==> src/rtl/draw_command_executor.sv <==
// draw_command_executor: executes one drawing command per go/done handshake,
// streaming one pixel per clock (row-major) to the VGA adapter write port and
// suppressing plot for pixels that fall outside the screen.
module draw_command_executor #(
  parameter int SCREEN_W = 160,
  parameter int SCREEN_H = 120
) (
  input  logic       clk,
  input  logic       program_resetn,
  input  logic       go_draw_command,
  input  logic [1:0] cmd_type,
  input  logic [7:0] cmd_x,
  input  logic [6:0] cmd_y,
  input  logic [7:0] cmd_w,
  input  logic [6:0] cmd_h,
  input  logic [2:0] cmd_colour,
  output logic [7:0] x,
  output logic [6:0] y,
  output logic [2:0] colour,
  output logic       plot,
  output logic       done_draw_command,
  output logic [1:0] current_state
);

  typedef enum logic [1:0] {IDLE = 2'd0, LOAD = 2'd1, DRAW = 2'd2, DONE = 2'd3} state_t;

  localparam logic [8:0] SW9 = 9'(SCREEN_W);
  localparam logic [7:0] SH8 = 8'(SCREEN_H);

  state_t     state_q, state_d;
  logic [7:0] x0_q, x0_d, w_q, w_d, cx_q, cx_d;
  logic [6:0] y0_q, y0_d, h_q, h_d, cy_q, cy_d;
  logic [2:0] col_q, col_d, colour_q, colour_d;
  logic [7:0] x_q, x_d;
  logic [6:0] y_q, y_d;
  logic       plot_q, plot_d, done_q, done_d;

  // Scratch values shared by the next-state logic.
  logic [7:0] eff_w, next_cx;
  logic [6:0] eff_h, next_cy;
  logic [8:0] sum_x;
  logic [7:0] sum_y;
  logic       col_end, last_pixel;

  // Next-state and next-output computation; every output is registered, so a
  // pixel is presented the cycle after the edge that selects it.
  always_comb begin
    state_d  = state_q;
    x0_d     = x0_q;
    y0_d     = y0_q;
    w_d      = w_q;
    h_d      = h_q;
    col_d    = col_q;
    cx_d     = cx_q;
    cy_d     = cy_q;
    x_d      = 8'd0;
    y_d      = 7'd0;
    colour_d = 3'd0;
    plot_d   = 1'b0;
    done_d   = 1'b0;

    eff_w = cmd_type[0] ? cmd_w : 8'd1;
    eff_h = cmd_type[1] ? cmd_h : 7'd1;

    col_end    = (cx_q == w_q - 8'd1);
    last_pixel = col_end && (cy_q == h_q - 7'd1);
    next_cx    = col_end ? 8'd0 : cx_q + 8'd1;
    next_cy    = col_end ? cy_q + 7'd1 : cy_q;
    // Sums are one bit wider than the screen coordinates so that a pixel
    // past the right/bottom edge is clipped rather than wrapped.
    sum_x      = {1'b0, x0_q} + {1'b0, next_cx};
    sum_y      = {1'b0, y0_q} + {1'b0, next_cy};

    case (state_q)
      IDLE: begin
        if (go_draw_command) state_d = LOAD;
      end
      LOAD: begin
        if (!go_draw_command) begin
          state_d = IDLE;
        end else begin
          x0_d  = cmd_x;
          y0_d  = cmd_y;
          col_d = cmd_colour;
          w_d   = eff_w;
          h_d   = eff_h;
          cx_d  = 8'd0;
          cy_d  = 7'd0;
          if (eff_w == 8'd0 || eff_h == 7'd0) begin
            state_d = DONE;
            done_d  = 1'b1;
          end else begin
            // Pixel 0 is emitted straight from the command inputs.
            state_d  = DRAW;
            x_d      = cmd_x;
            y_d      = cmd_y;
            colour_d = cmd_colour;
            plot_d   = ({1'b0, cmd_x} < SW9) && ({1'b0, cmd_y} < SH8);
          end
        end
      end
      DRAW: begin
        if (!go_draw_command) begin
          state_d = IDLE;
        end else if (last_pixel) begin
          state_d = DONE;
          done_d  = 1'b1;
        end else begin
          cx_d     = next_cx;
          cy_d     = next_cy;
          x_d      = sum_x[7:0];
          y_d      = sum_y[6:0];
          colour_d = col_q;
          plot_d   = (sum_x < SW9) && (sum_y < SH8);
        end
      end
      DONE: begin
        if (go_draw_command) done_d = 1'b1;
        else                 state_d = IDLE;
      end
      default: state_d = IDLE;
    endcase
  end

  // State and output registers with synchronous active-low reset.
  always_ff @(posedge clk) begin
    if (!program_resetn) begin
      state_q  <= IDLE;
      x0_q     <= 8'd0;
      y0_q     <= 7'd0;
      w_q      <= 8'd0;
      h_q      <= 7'd0;
      col_q    <= 3'd0;
      cx_q     <= 8'd0;
      cy_q     <= 7'd0;
      x_q      <= 8'd0;
      y_q      <= 7'd0;
      colour_q <= 3'd0;
      plot_q   <= 1'b0;
      done_q   <= 1'b0;
    end else begin
      state_q  <= state_d;
      x0_q     <= x0_d;
      y0_q     <= y0_d;
      w_q      <= w_d;
      h_q      <= h_d;
      col_q    <= col_d;
      cx_q     <= cx_d;
      cy_q     <= cy_d;
      x_q      <= x_d;
      y_q      <= y_d;
      colour_q <= colour_d;
      plot_q   <= plot_d;
      done_q   <= done_d;
    end
  end

  assign x                 = x_q;
  assign y                 = y_q;
  assign colour            = colour_q;
  assign plot              = plot_q;
  assign done_draw_command = done_q;
  assign current_state     = state_q;

endmodule

==> config.mk <==
export PLATFORM = asap7
export DESIGN_NAME = draw_command_executor
export DESIGN_NICKNAME = d
export VERILOG_FILES = /design/src/rtl/draw_command_executor.sv
export SDC_FILE = /design/constraint.sdc
export NUM_CORES = 1
export LEC_CHECK = 0
export ABC_AREA = 1
export BUFFER_PORTS_ARGS = -buffer_cell BUFx2_ASAP7_75t_R
export CORE_MARGIN = 1.2
export CORE_UTILIZATION = 50
export CORNER = WC
export DETAILED_ROUTE_END_ITERATION = 10
export PLACE_DENSITY = 0.71
export SYNTH_ARGS = -nofsm -noshare
export SYNTH_HDL_FRONTEND = slang
export SYNTH_SLANG_ARGS = --single-unit
==> constraint.sdc <==
# times in ps, capacitances in fF
create_clock -name clk -period 1160 [get_ports clk]
set_input_delay 58 -clock clk [delete_from_list [all_inputs] [get_ports clk]]
set_output_delay 58 -clock clk [all_outputs]
set_load 1 [all_outputs]
==> asap7_excerpts/config.mk <==
# From asap7/config.mk (excerpt)
# A value set with ?= is a default, which the design's own settings replace.
export DONT_USE_CELLS          = *x1p*_ASAP7* *xp*_ASAP7*
export DONT_USE_CELLS          += SDF* ICG*
export MIN_ROUTING_LAYER       ?= M2
export MIN_CLK_ROUTING_LAYER   ?= M4
export MAX_ROUTING_LAYER       ?= M7
==> asap7_excerpts/tech.lef <==
# From asap7/lef/asap7_tech_1x_201209.lef (excerpt)
LAYER M1
  TYPE ROUTING ;
  DIRECTION VERTICAL ;
  PITCH 0.036 ;
  WIDTH 0.018 ;
END M1
LAYER M2
  TYPE ROUTING ;
  DIRECTION HORIZONTAL ;
  WIDTH 0.018 ;
  PITCH 0.045 0.036 ;
END M2
LAYER M3
  TYPE ROUTING ;
  DIRECTION VERTICAL ;
  PITCH 0.036 ;
  WIDTH 0.018 ;
END M3
LAYER M4
  TYPE ROUTING ;
  DIRECTION HORIZONTAL ;
  PITCH 0.048 ;
  WIDTH 0.024 ;
END M4
LAYER M5
  TYPE ROUTING ;
  DIRECTION VERTICAL ;
  PITCH 0.048 ;
  WIDTH 0.024 ;
END M5
LAYER M6
  TYPE ROUTING ;
  DIRECTION HORIZONTAL ;
  PITCH 0.064 ;
  WIDTH 0.032 ;
END M6
LAYER M7
  TYPE ROUTING ;
  DIRECTION VERTICAL ;
  PITCH 0.064 ;
  WIDTH 0.032 ;
  TYPE ROUTING ;
  DIRECTION VERTICAL ;
END M7
# From asap7/lef/asap7sc7p5t_28_R_1x_220121a.lef (excerpt)
SITE asap7sc7p5t
  CLASS CORE ;
  SIZE 0.054 BY 0.270 ;
END asap7sc7p5t
==> asap7_excerpts/setRC.tcl <==
# From asap7/setRC.tcl (excerpt)
# Resistance in kohm and capacitance in fF, per um of wire. Final timing uses extracted values instead.
set_layer_rc -layer M2 -resistance 4.62311E-02 -capacitance 1.84542E-01
set_layer_rc -layer M3 -resistance 3.63251E-02 -capacitance 1.53955E-01
set_layer_rc -layer M4 -resistance 2.03083E-02 -capacitance 1.89434E-01
set_layer_rc -layer M5 -resistance 1.93005E-02 -capacitance 1.71593E-01
set_layer_rc -layer M6 -resistance 1.18619E-02 -capacitance 1.76146E-01
set_layer_rc -layer M7 -resistance 1.25311E-02 -capacitance 1.47030E-01
set_wire_rc -signal -resistance 3.23151E-02 -capacitance 1.73323E-01
set_wire_rc -clock -resistance 5.13971E-02 -capacitance 1.44549E-01
==> asap7_excerpts/cells.lib <==
/* An excerpt, not the whole library; the values are those that the flow read. It holds, for a
   selection of cell families, the type with the most instances after synthesis of the first run. It
   also covers part of the worst setup path after layout of the first run. Some of that path's arcs
   have their delay table, in full. The other tables are samples, cut to their first index points.
   Units and nominal conditions, the same in each file, are given once. Other cells, attributes and
   tables are omitted. */
/* asap7/lib/NLDM/asap7sc7p5t_INVBUF_RVT_SS_nldm_220122.lib.gz */
library (asap7sc7p5t_INVBUF_RVT_SS_nldm_211120) {
  delay_model : table_lookup;
  capacitive_load_unit (1,ff);
  leakage_power_unit : "1pW";
  time_unit : "1ps";
  voltage_unit : "1V";
  input_threshold_pct_fall : 50;
  input_threshold_pct_rise : 50;
  nom_temperature : 100;
  nom_voltage : 0.63;
  output_threshold_pct_fall : 50;
  output_threshold_pct_rise : 50;
  slew_lower_threshold_pct_fall : 10;
  slew_lower_threshold_pct_rise : 10;
  slew_upper_threshold_pct_fall : 90;
  slew_upper_threshold_pct_rise : 90;
  operating_conditions (PVT_0P63V_100C) {
    process : 1;
    temperature : 100;
    voltage : 0.63;
  }
  cell (INVx1_ASAP7_75t_R) {
    area : 0.04374;
    leakage_power () {
      value : 707.158;
    }
    pin (Y) {
      direction : output;
      function : "!A";
      max_capacitance : 46.08;
    }
    pin (A) {
      direction : input;
      capacitance : 0.578766;
      rise_capacitance : 0.578766;
      fall_capacitance : 0.578112;
    }
  }
}
/* asap7/lib/NLDM/asap7sc7p5t_SEQ_RVT_SS_nldm_220123.lib */
library (asap7sc7p5t_SEQ_RVT_SS_nldm_220123) {
  power_lut_template (passive_power_template_7x1) {
    variable_1 : input_transition_time;
  }
  cell (DFFHQNx1_ASAP7_75t_R) {
    area : 0.2916;
    leakage_power () {
      value : 3148.24;
    }
    pin (QN) {
      direction : output;
      function : "IQN";
      max_capacitance : 46.08;
    }
    pin (CLK) {
      direction : input;
      capacitance : 0.446638;
      rise_capacitance : 0.446567;
      fall_capacitance : 0.446638;
      internal_power () {
        when : "(!D * !QN)";
        fall_power (passive_power_template_7x1) {
          index_1 ("5, 10, 20");
          values ( \
            "0.451302, 0.449199, 0.445102" \
          );
        }
      }
    }
    pin (D) {
      direction : input;
      capacitance : 0.524726;
      rise_capacitance : 0.524726;
      fall_capacitance : 0.518657;
    }
    ff (IQN,IQNN) {
      clocked_on : "CLK";
      next_state : "!D";
    }
  }
}
/* asap7/lib/NLDM/asap7sc7p5t_SIMPLE_RVT_SS_nldm_211120.lib.gz */
library (asap7sc7p5t_SIMPLE_RVT_SS_nldm_211120) {
  lu_table_template (delay_template_7x7_x1) {
    variable_1 : input_net_transition;
    variable_2 : total_output_net_capacitance;
  }
  power_lut_template (power_template_7x7_x1) {
    variable_1 : input_transition_time;
    variable_2 : total_output_net_capacitance;
  }
  cell (AND3x1_ASAP7_75t_R) {
    area : 0.08748;
    pin (Y) {
      direction : output;
      function : "(A * B * C)";
      max_capacitance : 46.08;
      timing () {
        related_pin : "B";
        timing_sense : positive_unate;
        timing_type : combinational;
        cell_rise (delay_template_7x7_x1) {
          index_1 ("5, 10, 20, 40, 80, 160, 320");
          index_2 ("0.72, 1.44, 2.88, 5.76, 11.52, 23.04, 46.08");
          values ( \
            "33.6569, 39.564, 49.8215, 68.7837, 105.788, 179.452, 326.543", \
            "34.9345, 40.8306, 51.0762, 70.0418, 107.052, 180.686, 327.81", \
            "37.3614, 43.2361, 53.491, 72.458, 109.476, 183.121, 330.244", \
            "42.0792, 47.922, 58.1606, 77.1528, 114.174, 187.835, 334.959", \
            "49.7232, 55.8127, 66.2877, 85.4191, 122.484, 196.174, 343.306", \
            "61.1258, 67.4347, 78.0918, 97.4716, 134.817, 208.641, 355.692", \
            "77.8002, 84.6738, 95.8631, 115.464, 152.936, 227.205, 374.672" \
          );
        }
      }
    }
    pin (A) {
      direction : input;
      capacitance : 0.548668;
      rise_capacitance : 0.547046;
      fall_capacitance : 0.548668;
    }
    pin (B) {
      direction : input;
      capacitance : 0.511133;
      rise_capacitance : 0.511133;
      fall_capacitance : 0.501984;
    }
    pin (C) {
      direction : input;
      capacitance : 0.510343;
      rise_capacitance : 0.510343;
      fall_capacitance : 0.499426;
    }
  }
  cell (NAND2x1_ASAP7_75t_R) {
    area : 0.08748;
    leakage_power () {
      value : 1019.9;
    }
    pin (Y) {
      direction : output;
      function : "(!A) + (!B)";
      max_capacitance : 46.08;
      internal_power () {
        related_pin : "B";
        rise_power (power_template_7x7_x1) {
          index_1 ("5, 10, 20");
          index_2 ("0.72, 1.44, 2.88");
          values ( \
            "0.154834, 0.159677, 0.1632", \
            "0.148475, 0.154539, 0.158739", \
            "0.143537, 0.146808, 0.152931" \
          );
        }
      }
    }
    pin (A) {
      direction : input;
      capacitance : 0.924899;
      rise_capacitance : 0.924899;
      fall_capacitance : 0.89242;
    }
    pin (B) {
      direction : input;
      capacitance : 0.924444;
      rise_capacitance : 0.924352;
      fall_capacitance : 0.924444;
    }
  }
  cell (NAND2x2_ASAP7_75t_R) {
    area : 0.1458;
    pin (Y) {
      direction : output;
      function : "(!A) + (!B)";
      max_capacitance : 92.16;
      timing () {
        related_pin : "A";
        timing_sense : negative_unate;
        timing_type : combinational;
        cell_fall (delay_template_7x7_x1) {
          index_1 ("5, 10, 20, 40, 80, 160, 320");
          index_2 ("1.44, 2.88, 5.76, 11.52, 23.04, 46.08, 92.16");
          values ( \
            "10.3415, 13.5526, 19.9068, 32.5684, 57.8517, 108.4, 209.45", \
            "11.9197, 15.1628, 21.5337, 34.2076, 59.4961, 110.036, 211.097", \
            "14.4931, 17.9546, 24.353, 37.0428, 62.3355, 112.922, 213.964", \
            "18.0877, 22.2711, 29.5477, 42.3954, 67.8108, 118.334, 219.322", \
            "22.9801, 28.4405, 37.457, 52.4143, 78.4408, 128.846, 230.238", \
            "28.4768, 36.2858, 48.2691, 67.5637, 97.9815, 150.687, 251.594", \
            "33.2281, 44.5056, 62.0532, 88.3491, 127.489, 189.417, 294.918" \
          );
        }
      }
    }
    pin (A) {
      direction : input;
      capacitance : 1.79122;
      rise_capacitance : 1.79122;
      fall_capacitance : 1.73033;
    }
    pin (B) {
      direction : input;
      capacitance : 1.91095;
      rise_capacitance : 1.91095;
      fall_capacitance : 1.90864;
    }
  }
  cell (NOR2x1_ASAP7_75t_R) {
    area : 0.08748;
    leakage_power () {
      value : 1352.53;
    }
    pin (Y) {
      direction : output;
      function : "(!A * !B)";
      max_capacitance : 46.08;
    }
    pin (A) {
      direction : input;
      capacitance : 0.940205;
      rise_capacitance : 0.913092;
      fall_capacitance : 0.940205;
    }
    pin (B) {
      direction : input;
      capacitance : 0.955654;
      rise_capacitance : 0.955654;
      fall_capacitance : 0.953931;
    }
  }
  cell (NOR2x2_ASAP7_75t_R) {
    area : 0.1458;
    pin (Y) {
      direction : output;
      function : "(!A * !B)";
      max_capacitance : 92.16;
      timing () {
        related_pin : "B";
        timing_sense : negative_unate;
        timing_type : combinational;
        cell_fall (delay_template_7x7_x1) {
          index_1 ("5, 10, 20, 40, 80, 160, 320");
          index_2 ("1.44, 2.88, 5.76, 11.52, 23.04, 46.08, 92.16");
          values ( \
            "10.3059, 13.9895, 21.1008, 35.1225, 63.0514, 118.84, 230.519", \
            "12.0117, 15.7406, 22.9417, 36.9486, 64.8714, 120.69, 232.24", \
            "15.6109, 19.4243, 26.5561, 40.7421, 68.6444, 124.404, 235.833", \
            "20.764, 25.9905, 34.0992, 48.1849, 76.2921, 132.044, 243.336", \
            "28.0662, 35.3628, 46.5631, 63.4651, 91.5749, 147.092, 258.34", \
            "38.5984, 48.7032, 64.3616, 87.7314, 122.444, 178.716, 288.761", \
            "54.1154, 67.5355, 89.3344, 121.215, 169.709, 239.811, 352.845" \
          );
        }
      }
    }
    pin (A) {
      direction : input;
      capacitance : 1.81013;
      rise_capacitance : 1.75854;
      fall_capacitance : 1.81013;
    }
    pin (B) {
      direction : input;
      capacitance : 1.92722;
      rise_capacitance : 1.92722;
      fall_capacitance : 1.9247;
    }
  }
}
=== Word-level counts from Yosys, hierarchy flattened ===
Cells that the tools add are included.

* Reductions and logical operators: 11
* Muxes and demuxes: 45
* $add $sub $neg: 6
* Eq/ne operators: 11
* $lt $le $gt $ge: 4

{| class="wikitable"
|+ Operator list
! operator !! number
|-
| 8-bit 2-to-1 mux || 9
|-
| 7-bit 2-to-1 mux || 9
|-
| 8-bit one-hot mux with 2 select lines || 2
|-
| 7-bit one-hot mux with 2 select lines || 2
|-
| 3-bit 2-to-1 mux || 4
|-
| 1-bit 2-to-1 mux || 10
|-
| 2-bit 2-to-1 mux || 5
|-
| 2-bit != test (second input constant) || 5
|-
| 8-bit by 8-bit adder with 9-bit output || 1
|-
| 9-bit by 8-bit < comparator with 1-bit output (second input constant) || 1
|-
| 7-bit by 7-bit adder with 8-bit output || 1
|-
| 8-bit by 1-bit adder with 8-bit output (second input constant) || 1
|-
| 8-bit == test || 1
|-
| 8-bit logical NOT || 1
|-
| 8-bit by 7-bit < comparator with 1-bit output (second input constant) || 1
|-
| 8-bit < comparator (second input constant) || 1
|-
| 2-bit one-hot mux with 4 select lines || 1
|-
| 8-bit by 1-bit subtractor with 8-bit output (second input constant) || 1
|-
| 7-bit by 1-bit adder with 7-bit output (second input constant) || 1
|-
| 7-bit == test || 1
|-
| 7-bit logical NOT || 1
|-
| 7-bit < comparator (second input constant) || 1
|-
| 7-bit by 1-bit subtractor with 7-bit output (second input constant) || 1
|-
| 3-bit one-hot mux with 2 select lines || 1
|-
| other kinds (12) || 15
|}

* Bits of input ports: 38
* Word-level logic and storage cells: 90
* Output and inout bits: 22
* Bits in registers: 70

=== Longest topological paths before layout ===
Gate-level depths: netlist of the first run.

* Depth in word-level cells: 9
* Gate-level depth with buffers: 21

=== Least setup slack after synthesis of the first run ===
Ideal clock, no wire load.

* Kind: register -> register
* Start: reg w_q[0]
* End: reg y_q[6] (netlist: y[6])
* Stages on the path, launching flop included: 19
* Path slack: 461.7 ps
* Buffers on the path: 2
* Data arrival time: 670.2 ps
* Clock period less this slack: 698.3 ps
* Library setup time: 28.1 ps
* Required time: 1,131.9 ps
* Cell sequence: DFFHQNx1 -> BUFx6f -> NAND2x2 -> NOR2x2 -> NAND3x2 -> XOR2x1 -> NAND2x1 -> NOR2x2 -> NAND2x2 -> BUFx12f -> NAND2x1 -> NAND2x1 -> XOR2x2 -> NOR2x2 -> NAND3x1 -> NAND2x1 -> XOR2x2 -> AO21x1 -> AND2x2

* Longest elaborated chain between the ends: 7
* Elaborated cells between the ends (all ways): 8
* Those cells by class: add/sub (2); eq/ne (1); mux (4); reduce/logical (1)

{| class="wikitable"
|+ Ends and longest elaborated chain
! what !! RTL line !! RTL
|-
| start, declared || 31 || <nowiki>logic [7:0] x0_q, x0_d, w_q, w_d, cx_q, cx_d;</nowiki>
|-
| start signal, assigned || 145 || <nowiki>w_q <= w_d;</nowiki>
|-
| 8-bit by 1-bit subtractor with 8-bit output (*) || 65 || <nowiki>col_end = (cx_q == w_q - 8'd1);</nowiki>
|-
| 8-bit == test (*) || 65 ||
|-
| 7-bit 2-to-1 mux || 68 || <nowiki>next_cy = col_end ? cy_q + 7'd1 : cy_q;</nowiki>
|-
| 7-bit by 7-bit adder with 8-bit output || 72 || <nowiki>sum_y = {1'b0, y0_q} + {1'b0, next_cy};</nowiki>
|-
| 7-bit 2-to-1 mux (*) || 105 || <nowiki>end else if (last_pixel) begin</nowiki>
|-
| 7-bit 2-to-1 mux (*) || 103 || <nowiki>if (!go_draw_command) begin</nowiki>
|-
| 7-bit one-hot mux with 2 select lines (*) || 74 || <nowiki>case (state_q)</nowiki>
|-
| end signal, assigned || 151 || <nowiki>y_q <= y_d;</nowiki>
|-
| end, declared || 35 || <nowiki>logic [6:0] y_q, y_d;</nowiki>
|}

Mark *: on every way between the ends. The rest lies on a longest branch, timed or not.
A chain may end at the register's enable or synchronous reset.

=== Final worst setup path of the first run ===
Same ends and word-level chain as after synthesis.

=== Use of the excerpt's cells after synthesis of the first run ===
{| class="wikitable"
|+ Instances and area
! cell type !! number !! area of all instances (sq um)
|-
| INVx1 || 95 || 4.155
|-
| DFFHQNx1 || 70 || 20.412
|-
| NAND2x1 || 52 || 4.549
|-
| NOR2x1 || 47 || 4.112
|-
| NAND2x2 || 11 || 1.604
|-
| AND3x1 || 8 || 0.700
|-
| NOR2x2 || 5 || 0.729
|-
| types not in the excerpt (26) || 339 || 37.981
|-
| total || 627 || 74.241
|}

=== Cell delays on the worst setup path of the routed design of the first run ===
Extracted parasitics: loads include the wires, and delays are computed at the effective capacitance, not at the whole load.

* Kind: register -> register
* Launch clock arrival: 91.8 ps

{| class="wikitable"
|+ Arcs
! cell type !! pins !! edge in and out !! input wire delay (ps) !! slew at the input (ps) !! output load (fF) !! cell delay (ps) !! output arrival (ps)
|-
| DFFHQNx1 || CLK->QN || rise->fall || 0.0 || 33.6 || 7.67 || 129.5 || 221.3
|-
| NAND2x2 || A->Y || fall->rise || 0.5 || 103.0 || 6.42 || 64.2 || 286.0
|-
| NOR3x1 || A->Y || rise->fall || 0.5 || 75.1 || 2.99 || 47.6 || 334.1
|-
| XOR2x2 || A->Y || fall->fall || 0.1 || 50.9 || 2.16 || 56.2 || 390.4
|-
| NAND2x2 || B->Y || fall->rise || 0.2 || 23.0 || 3.16 || 24.4 || 415.1
|-
| AND3x1 || B->Y || rise->rise || 0.2 || 41.2 || 6.78 || 83.5 || 498.7
|-
| NAND2x2 || A->Y || rise->fall || 0.6 || 107.6 || 16.97 || 68.8 || 568.1
|-
| NAND2x1 || B->Y || fall->rise || 1.9 || 100.8 || 1.93 || 47.8 || 617.8
|-
| NAND2x1 || B->Y || rise->fall || 0.1 || 55.8 || 2.84 || 34.1 || 652.0
|-
| XOR2x2 || A->Y || fall->rise || 0.2 || 40.5 || 2.99 || 65.0 || 717.2
|-
| NOR2x2 || B->Y || rise->fall || 0.3 || 31.3 || 2.22 || 21.0 || 738.5
|-
| NAND3x1 || A->Y || fall->rise || 0.2 || 22.3 || 1.51 || 25.5 || 764.2
|-
| NAND2x1 || B->Y || rise->fall || 0.1 || 43.8 || 1.03 || 20.3 || 784.7
|-
| XOR2x2 || A->Y || fall->rise || 0.1 || 22.1 || 1.71 || 54.2 || 839.0
|-
| AO21x1 || A1->Y || rise->rise || 0.1 || 21.8 || 0.50 || 27.0 || 866.1
|-
| AND2x2 || B->Y || rise->rise || 0.0 || 17.5 || 0.60 || 28.7 || 894.9
|}

* Data arrival time: 894.9 ps
* Required time: 1,233.5 ps
* Path slack: 338.6 ps

==> results of run 1 <==
-- worst max path at each step --
stage            from   end  slack, ps  cells after the start
2_1_floorplan  w_q[0]  y[6]        462                     18
5_1_grt        w_q[1]  y[6]        296                     15
3_3_place_gp   w_q[0]  y[6]        355                     15
4_1_cts        w_q[0]  y[6]        336                     15
6_report       w_q[0]  y[6]        339                     15
3_5_place_dp   w_q[0]  y[6]        338                     15
-- power breakdown --
part	internal [mW]	switching [mW]
combinational	0.0132	0.0149
sequential	0.0586	0.00191
clock	0.0228	0.0207
total	0.0947	0.0375
-- state kept, by name, indices dropped and copies added (netlist names) --
name	count
colour	3
col_q	3
plot	1
y0_q	7
cy_q	7
x	8
w_q	8
done_draw_command	1
y	7
h_q	7
current_state	2
x0_q	8
cx_q	8
-- stage by stage --
step / cell area, µm² / worst slack [ps]
final: 80.4 / 339
after global routing: 80.4 / 296
after CTS: 80.0 / 336
after detailed placement: 77.3 / 338
after global placement: 77.3 / 355
after floorplan: 74.2 / 462
-- synthesized netlist by cell type (2+ instances only) --
master	n
AND2x2_ASAP7_75t_R	42
AND3x1_ASAP7_75t_R	8
AND5x1_ASAP7_75t_R	3
AO21x1_ASAP7_75t_R	36
AO32x1_ASAP7_75t_R	9
AOI21x1_ASAP7_75t_R	35
BUFx2_ASAP7_75t_R	44
BUFx6f_ASAP7_75t_R	3
DFFHQNx1_ASAP7_75t_R	70
INVx1_ASAP7_75t_R	95
MAJx2_ASAP7_75t_R	2
NAND2x1_ASAP7_75t_R	52
NAND2x2_ASAP7_75t_R	11
NAND3x1_ASAP7_75t_R	10
NAND3x2_ASAP7_75t_R	3
NOR2x1_ASAP7_75t_R	47
NOR2x2_ASAP7_75t_R	5
NOR3x1_ASAP7_75t_R	6
OA211x2_ASAP7_75t_R	25
OA21x2_ASAP7_75t_R	36
OAI21x1_ASAP7_75t_R	24
OR2x2_ASAP7_75t_R	2
OR3x1_ASAP7_75t_R	7
OR5x1_ASAP7_75t_R	2
XNOR2x2_ASAP7_75t_R	2
XOR2x1_ASAP7_75t_R	2
XOR2x2_ASAP7_75t_R	40
-- cells in the final DEF (no fill, tap or decap), types with 4 or more instances in the layout --
master and count:
INVx1_ASAP7_75t_R 94, BUFx2_ASAP7_75t_R 77, DFFHQNx1_ASAP7_75t_R 70, NAND2x1_ASAP7_75t_R 52, NOR2x1_ASAP7_75t_R 47, AND2x2_ASAP7_75t_R 42, XOR2x2_ASAP7_75t_R 40, OA21x2_ASAP7_75t_R 36
AO21x1_ASAP7_75t_R 36, AOI21x1_ASAP7_75t_R 35, OA211x2_ASAP7_75t_R 25, OAI21x1_ASAP7_75t_R 24, NAND2x2_ASAP7_75t_R 11, NAND3x1_ASAP7_75t_R 10, AO32x1_ASAP7_75t_R 9, BUFx4_ASAP7_75t_R 9
AND3x1_ASAP7_75t_R 8, OR3x1_ASAP7_75t_R 7, NOR3x1_ASAP7_75t_R 6, NOR2x2_ASAP7_75t_R 5, INVx3_ASAP7_75t_R 4
-- cells by family (layout without fill, tap and decap cells) --
kind of cell / Yosys count / after routing / synth area share
simple gates: 199 / 199 / 0.273
compound gates: 167 / 167 / 0.242
buf+inv: 145 / 189 / 0.111
flops: 70 / 70 / 0.275
xor+xnor: 44 / 44 / 0.0954
fa+ha+maj: 2 / 2 / 0.00353
-- layer usage --
metal | part of all wire | global-route usage | vias up | wire [µm]
M4 | 0.076 | 0.0194 | 26 | 100
M5 | 0.027 | 0.0268 | 0 | 36
M6 | 0 | 0 | 0 | 0
M7 | 0 | 0 | - | 0
M2 | 0.43 | 0.187 | 2592 | 571
M1 | - | - | 2076 | -
M3 | 0.47 | 0.150 | 197 | 616
-- repair_timing --
item,CTS,global route
setup buffers,0,0
hold buffers,9,6
hold endpoints to repair,9,6
-- area by class of cell --
class                      count  area [µm²]
sequential                    70        20.4
tap                           88        2.57
clock buffer                  12        1.68
timing repair buffer          77        5.61
clock inverter                 4       0.292
fill                         758        63.3
inverter                      96        4.23
multi-input combinational    412        45.6
==> results list, run 1 <==
- The flow ran to the end, and the final reports show no timing, DRC or antenna violations.
- Clock transition at the register clock pins on the worst setup and hold paths after CTS: 34 ps
- All-Layer GR Usage: 0.0785
- For this run the aggregate overflow at the end of global routing stands at 0.
* Total power per unit cell area: 1660 nW/µm²
- The largest individual stage delay along the critical path comes from the cell DFFHQNx1_ASAP7_75t_R.
- Nets: 704
* Flip-flop and latch count after synthesis: 70
* Top cells by area, synth: DFFHQNx1_ASAP7_75t_R, XOR2x2_ASAP7_75t_R, NAND2x1_ASAP7_75t_R, INVx1_ASAP7_75t_R, NOR2x1_ASAP7_75t_R
- Grouping stages by cell kind, the critical path spends the most delay in simple AND/OR/NAND/NOR gates.
* Critical R2R Capture: y[6]
- Area share of the largest cell type after synthesis: 0.275
- Proportion of synthesized chip area in sequential cells: 0.275
* Clock insertion delay at the later pin of the skew report: 93 ps
* Worst vdd ir: 0.000583 V
- Synthesized Nets: 665
- For this run, the number of standard cells in the final layout without fillers is 759.
- The first detailed-routing pass ran for 4 iterations.
- The count of buffers added on input and output ports is 59.
* First-pass GRT wire length: 2180 µm
* I/O pins: 60
* Final count of pins violating max slew: 0
- Core Util, Final: 0.560
* Endpoints failing hold: 0
* DP HPWL: 1050 µm
* R2r worst-path depth: 15
- Total CTS buffers: 9
- The congestion estimate from routability-driven global placement came to 0.572.
* Largest fanout of any net on the critical path: 11
* Clock Sinks: 70
* Combined buffer and inverter count along the critical path: 0
- Effective utilization at floorplan: 0.517
- Dominant register cell in the synthesized netlist: DFFHQNx1_ASAP7_75t_R
- STA puts the critical path data arrival time at 895 ps.
- Critical Setup Path Class: reg2reg
- Worst Hold Margin: 6.25 ps
- Wires add up to 1320 µm.
- Final cycle utilization of the critical path: 0.708
- Post-DR vias/cell: 6.44
- In the synthesized netlist the async set-or-reset flop fraction comes to 0.
- Path type of the worst min-delay path: in2reg
- Post-detailed-route DRC marker count: 0
* Detailed-route wire length per cell: 1.74 µm
* List of cells traversed by the critical path: NAND2x2, NOR3x1, XOR2x2, NAND2x2, AND3x1, NAND2x2, NAND2x1, NAND2x1, XOR2x2, NOR2x2, NAND3x1, NAND2x1, XOR2x2, AO21x1, AND2x2
- The total area inside the core boundary comes to 144 µm².
- R2r setup slk: 339 ps
- The clock period could shrink to 821 ps.
* Max frequency: 1.22 GHz
- For this block, the initial DRC count from the detailed router was 94.
- In this run the critical register-to-register path is launched from w_q[0].
- Growth of design area from synthesis to finish: 8.31%
- Via count of the first global-routing pass: 4636
- Root Buffer Master: BUFx4_ASAP7_75t_R
- The die is 14.6 µm wide.
- Std-Cell Rows: 44
- Startpoint kind of the worst setup timing path: flop
* Total Neg Setup Slack: 0 ps
- In this design, the stage delay of the slowest critical-path cell is 130 ps.
* Total instance count after detailed placement: 728
* Static leakage: 1050 nW
- Sort of element at the end of the critical path: flop
- In the final layout, the share of cells above drive strength 1 is 0.392.
- In this run the deepest clock path goes through 2 buffers.
* Count of cell types in the netlist: 33
- Launch instance of the worst min-delay path: cmd_x[5]
- Measured against its own limit, the worst slew margin works out to 0.277.
- The repair_antennas step left the layout with diodes totalling 0.
- TritonCTS clock tree: done
- Each instance of the synthesized netlist takes up on average 0.118 µm².
* Routed Antenna Nets: 0
- Synthesis produced 627 cells.
- Synth Warn #: 1
- Maximum capacitance violations: 0
* Unrepaired setup endpoints after global routing: false
- Area enclosed by the die boundary: 213 µm²
- Power, Total: 0.133 mW
- Netlist area before placement: 74.2 µm²
* Hold Path Cell Cnt: 2
- Pin count of the biggest net entering global routing: 40
* Vertical die dimension: 14.6 µm
- Data required time of the worst path: 1234 ps
- Setup violations remaining at the end of the flow were counted as 0.
* CTS H-Tree Depth: 3
* Final Skew: 5.91 ps
- Largest area contributor in the netlist: DFFHQNx1_ASAP7_75t_R
- At the pin with the least slew margin, the transition time is 231 ps.
* Worst hold endpoint: x0_q[5]
- Overall via count from detail_route: 4891
- Post-cts resize count: 0
Note: power is estimated with default switching activity, not from simulation.
==> inputs of run 2 (changes only) <==
- ABC_AREA: 1 -> 0
- PLACE_DENSITY: 0.71 -> 0.74
- clock period: 1160 -> 730 ps (I/O delays scaled with it)
==> run 2 against run 1 <==
  * Setup slack got worse by 330 ps
  * Synthesized cell count shrank 9.4%
  * Critical endpoint is now plot
  * Routed wire length increased by 4.6%
  * Clock skew down 0.16 ps
  * First-iteration DRC count is 18% lower
  * Sequential cell count unchanged
  * Highest routed layer unchanged
  * Clock power grew 130%
  * Hold slack gained 4.8 ps
==> results list, run 2 <==
- The flow ran to the end, and the final reports show no timing, DRC or antenna violations.
- The top-area cell type share of the netlist area came to 0.294 (+0.0187).
* I/O pins: 60 (unchanged)
* Data required time of the worst path: 819 ps (-414 ps)
- The average cell area after synthesis is 0.122 µm² (+3.4%).
- Routed Antenna Nets: 0 (unchanged)
- Cell with the most instances after synthesis: DFFHQNx1_ASAP7_75t_R
- The largest total area in the synthesized netlist belongs to DFFHQNx1_ASAP7_75t_R.
- The iteration count of the initial detailed-routing pass is 3 (-1).
* Highest metal layer used by the detailed router: M5
* Total non-filler cell area in the finished layout: 79.8 µm² (-0.74%)
- Total power per unit cell area: 2820 nW/µm² (+70%)
- Maximum capacitance violations: 0 (unchanged)
- The ratio of cells with drive above 1 in the final layout is 0.493 (+0.101).
* List of most frequent post-synthesis cells: DFFHQNx1_ASAP7_75t_R, BUFx2_ASAP7_75t_R, INVx1_ASAP7_75t_R
* DIE WIDTH: 14.2 µm (-2.7%)
* Netlist area before placement: 69.5 µm² (-6.4%)
- The total leakage power was 1160 nW (+11%).
- The starting DRC count in detailed routing came to 77 (-18%).
- The hold violation total from the final report was 0 (unchanged).
* Synth Warn #: 1 (unchanged)
- The final clock period utilization by the worst path came to 0.992 (+0.284).
* Area enclosed by the die boundary: 201 µm² (-5.3%)
- The count of endpoints failing setup in the final report was 0 (unchanged).
- The clock sink count came to 70 (unchanged).
- Count of cell types in the netlist: 39 (+18%)
- Transition time at the pin with the least slew margin: 214 ps (-17.4 ps)
* Vertical die dimension: 14.2 µm (-2.7%)
- Via count of the first global-routing pass: 4719 (+1.8%)
* Nets: 678 (-3.7%)
* Growth of design area from synthesis to finish: 14.8%
- Critical Setup Path Class: reg2reg
- The number of core rows is 43 (-2.3%).
- The core area is 136 µm² (-5.3%).
* Top library cells by usage in the layout, fill and taps aside: BUFx2_ASAP7_75t_R, DFFHQNx1_ASAP7_75t_R, INVx1_ASAP7_75t_R
* Cells after Synth: 568 (-9.4%)
- Launch instance of the worst min-delay path: cmd_type[1]
- The clock network latency to the later pin of the worst-skew pair was 93 ps (about the same).
- Leaving out fill and tap cells, the most frequent cell in the layout is BUFx2_ASAP7_75t_R.
* Largest fanout of any net on the critical path: 8 (-3)
* Unrepaired setup endpoints after global routing: true
- The M4 wire length came to 126 µm (+26%).
* Root Buffer Master: BUFx4_ASAP7_75t_R
- Fill cell count: 697 (-8.0%)
- The worst clock skew on the final layout was 5.75 ps (-0.162 ps).
- DRT M2 WL: 554 µm (-3.0%)
* Detailed-route wire length per cell: 1.89 µm (+8.6%)
- Sort of element at the end of the critical path: flop
* Tightest slew margin relative to the limit: 0.331 (+0.0543)
- The number of slew-limit violations in the final report was 0 (unchanged).
* TritonCTS clock tree: done
- Worst vdd ir: 0.00166 V (+190%)
- The worst setup path is launched from a flop.
- Worst Hold Margin: 11.0 ps (+4.76 ps)
- Clock transition at the register clock pins on the worst setup and hold paths after CTS: 36 ps (+2 ps)
* Reg-to-reg critical path startpoint: w_q[1]
- Top cells by area, synth: DFFHQNx1_ASAP7_75t_R, XNOR2x2_ASAP7_75t_R, BUFx2_ASAP7_75t_R, XOR2x2_ASAP7_75t_R, OA21x2_ASAP7_75t_R
- The detail-routed via count per cell was 6.93 (+7.5%).
- Overall via count from detail_route: 5066 (+3.6%)
- In the synthesized netlist the dominant register cell turns out to be DFFHQNx1_ASAP7_75t_R.
- The final critical path time including I/O delays and setup was 725 ps (-96.9 ps).
* Number of buffer cells added on primary ports: 59 (unchanged)
- The starting density of the core came to 0.511 (-0.00566).
- Routability cong.: 0.563 (-1.6%)
* Max frequency: 1.38 GHz (+13%)
- The total routing usage reported by global routing is 0.0852 (+0.00670).
- The number of buffers between clock root and the deepest sink came to 2 (unchanged).
- Worst path arrival time: 814 ps (-81 ps)
* Proportion of synthesized flip-flops having asynchronous set or reset: 0 (unchanged)
- The routed wire length is 1390 µm (+4.6%).
- Pin count of the biggest net entering global routing: 40 (unchanged)
- The placed standard-cell area is 73.9 µm² (-4.5%).
- The global-route wire length before repair was 2220 µm (+2.0%).
* DP HPWL: 1020 µm (-2.9%)
* Synthesized Nets: 606 (-8.9%)
* Post-detailed-route DRC marker count: 0 (unchanged)
* WL M3: 666 µm (+8.1%)
- Antenna diode count: 0 (unchanged)
- The H-tree depth was 3 (unchanged).
* Total CTS buffers: 9 (unchanged)
* Flip-flop and latch count after synthesis: 70 (unchanged)
- The min-delay analysis places its worst path in the category in2reg.
- The sequential element share of the synthesized area is 0.294 (+0.0187).
* Residual overflow from global routing: 0 (unchanged)
- Worst setup path startpoint: w_q[1]
[run 2: final timing paths]
path                  end  slack, ps  depth (start not counted)
setup / recovery     plot          5                         11
hold / removal     h_q[4]         11                          3
setup reg to reg     plot          5                         11
hold reg to reg   cy_q[6]        115                          2
[run 2: what timing repair did]
action | in CTS | in global routing
setup buffers | 2 | 7
gates resized for setup | 0 | 1
endpoints found under the hold margin | 43 | 0
cloned | 0 | 0
pin swaps | 0 | 8
endpoints found under the setup margin | 1 | 1
hold buffers | 29 | 0
[run 2: cells by family after synthesis]
logic type      Yosys count  share of synthesized area
compound gates          132                      0.211
simple gates            196                      0.264
flops                    70                      0.294
xor+xnor                 53                      0.122
buf+inv                 109                     0.0940
fa+ha+maj                 8                     0.0151
[run 2: metal layers]
metal  vias up  track usage
M1        2074            -
M2        2701        0.196
M3         263        0.170
M4          28       0.0220
M5           0       0.0259
M6           0            0
M7           -            0
[run 2: report_power, final]
group | switching, mW | internal [mW] | total (mW) | leakage [nW]
combinational | 0.0134 | 0.0159 | 0.0303 | 918
sequential | 0.00233 | 0.0919 | 0.0944 | 179
clock | 0.0330 | 0.0677 | 0.101 | 61.5
total | 0.0487 | 0.175 | 0.225 | 1160
[run 2: worst max-delay path, cell delays in order, from the launching register on]
cell and delay [ps]:
DFFHQNx1_ASAP7_75t_R 106, AND5x2_ASAP7_75t_R 79, NAND2x1_ASAP7_75t_R 18, OR4x1_ASAP7_75t_R 70, AND3x4_ASAP7_75t_R 53, OR4x2_ASAP7_75t_R 79
OR2x2_ASAP7_75t_R 41, XOR2x2_ASAP7_75t_R 59, XNOR2x2_ASAP7_75t_R 63, OA21x2_ASAP7_75t_R 33, OR5x1_ASAP7_75t_R 73, AO32x1_ASAP7_75t_R 45
[run 2: metrics by stage]
stage	std cells	setup WS [ps]	utilization	setup TNS (ps)	power [mW]
4_1_cts	724	3.56	0.582	0	0.225
2_1_floorplan	568	2.07	-	0	0.121
5_1_grt	731	-6.49	0.587	-6.49	0.230
6_report	731	5.49	0.587	0	0.225
3_3_place_gp	677	17.1	0.543	0	0.125
3_5_place_dp	677	8.01	0.543	0	0.125
[run 2: layout make-up]
class | instances | area (µm²) | area share
Clock buffer | 16 | 3.06 | 0.0384
Sequential cell | 70 | 20.4 | 0.256
Inverter | 52 | 2.27 | 0.0285
Timing Repair Buffer | 118 | 8.82 | 0.111
Multi-Input combinational cell | 389 | 42.7 | 0.535
Tap cell | 86 | 2.51 | 0.0314
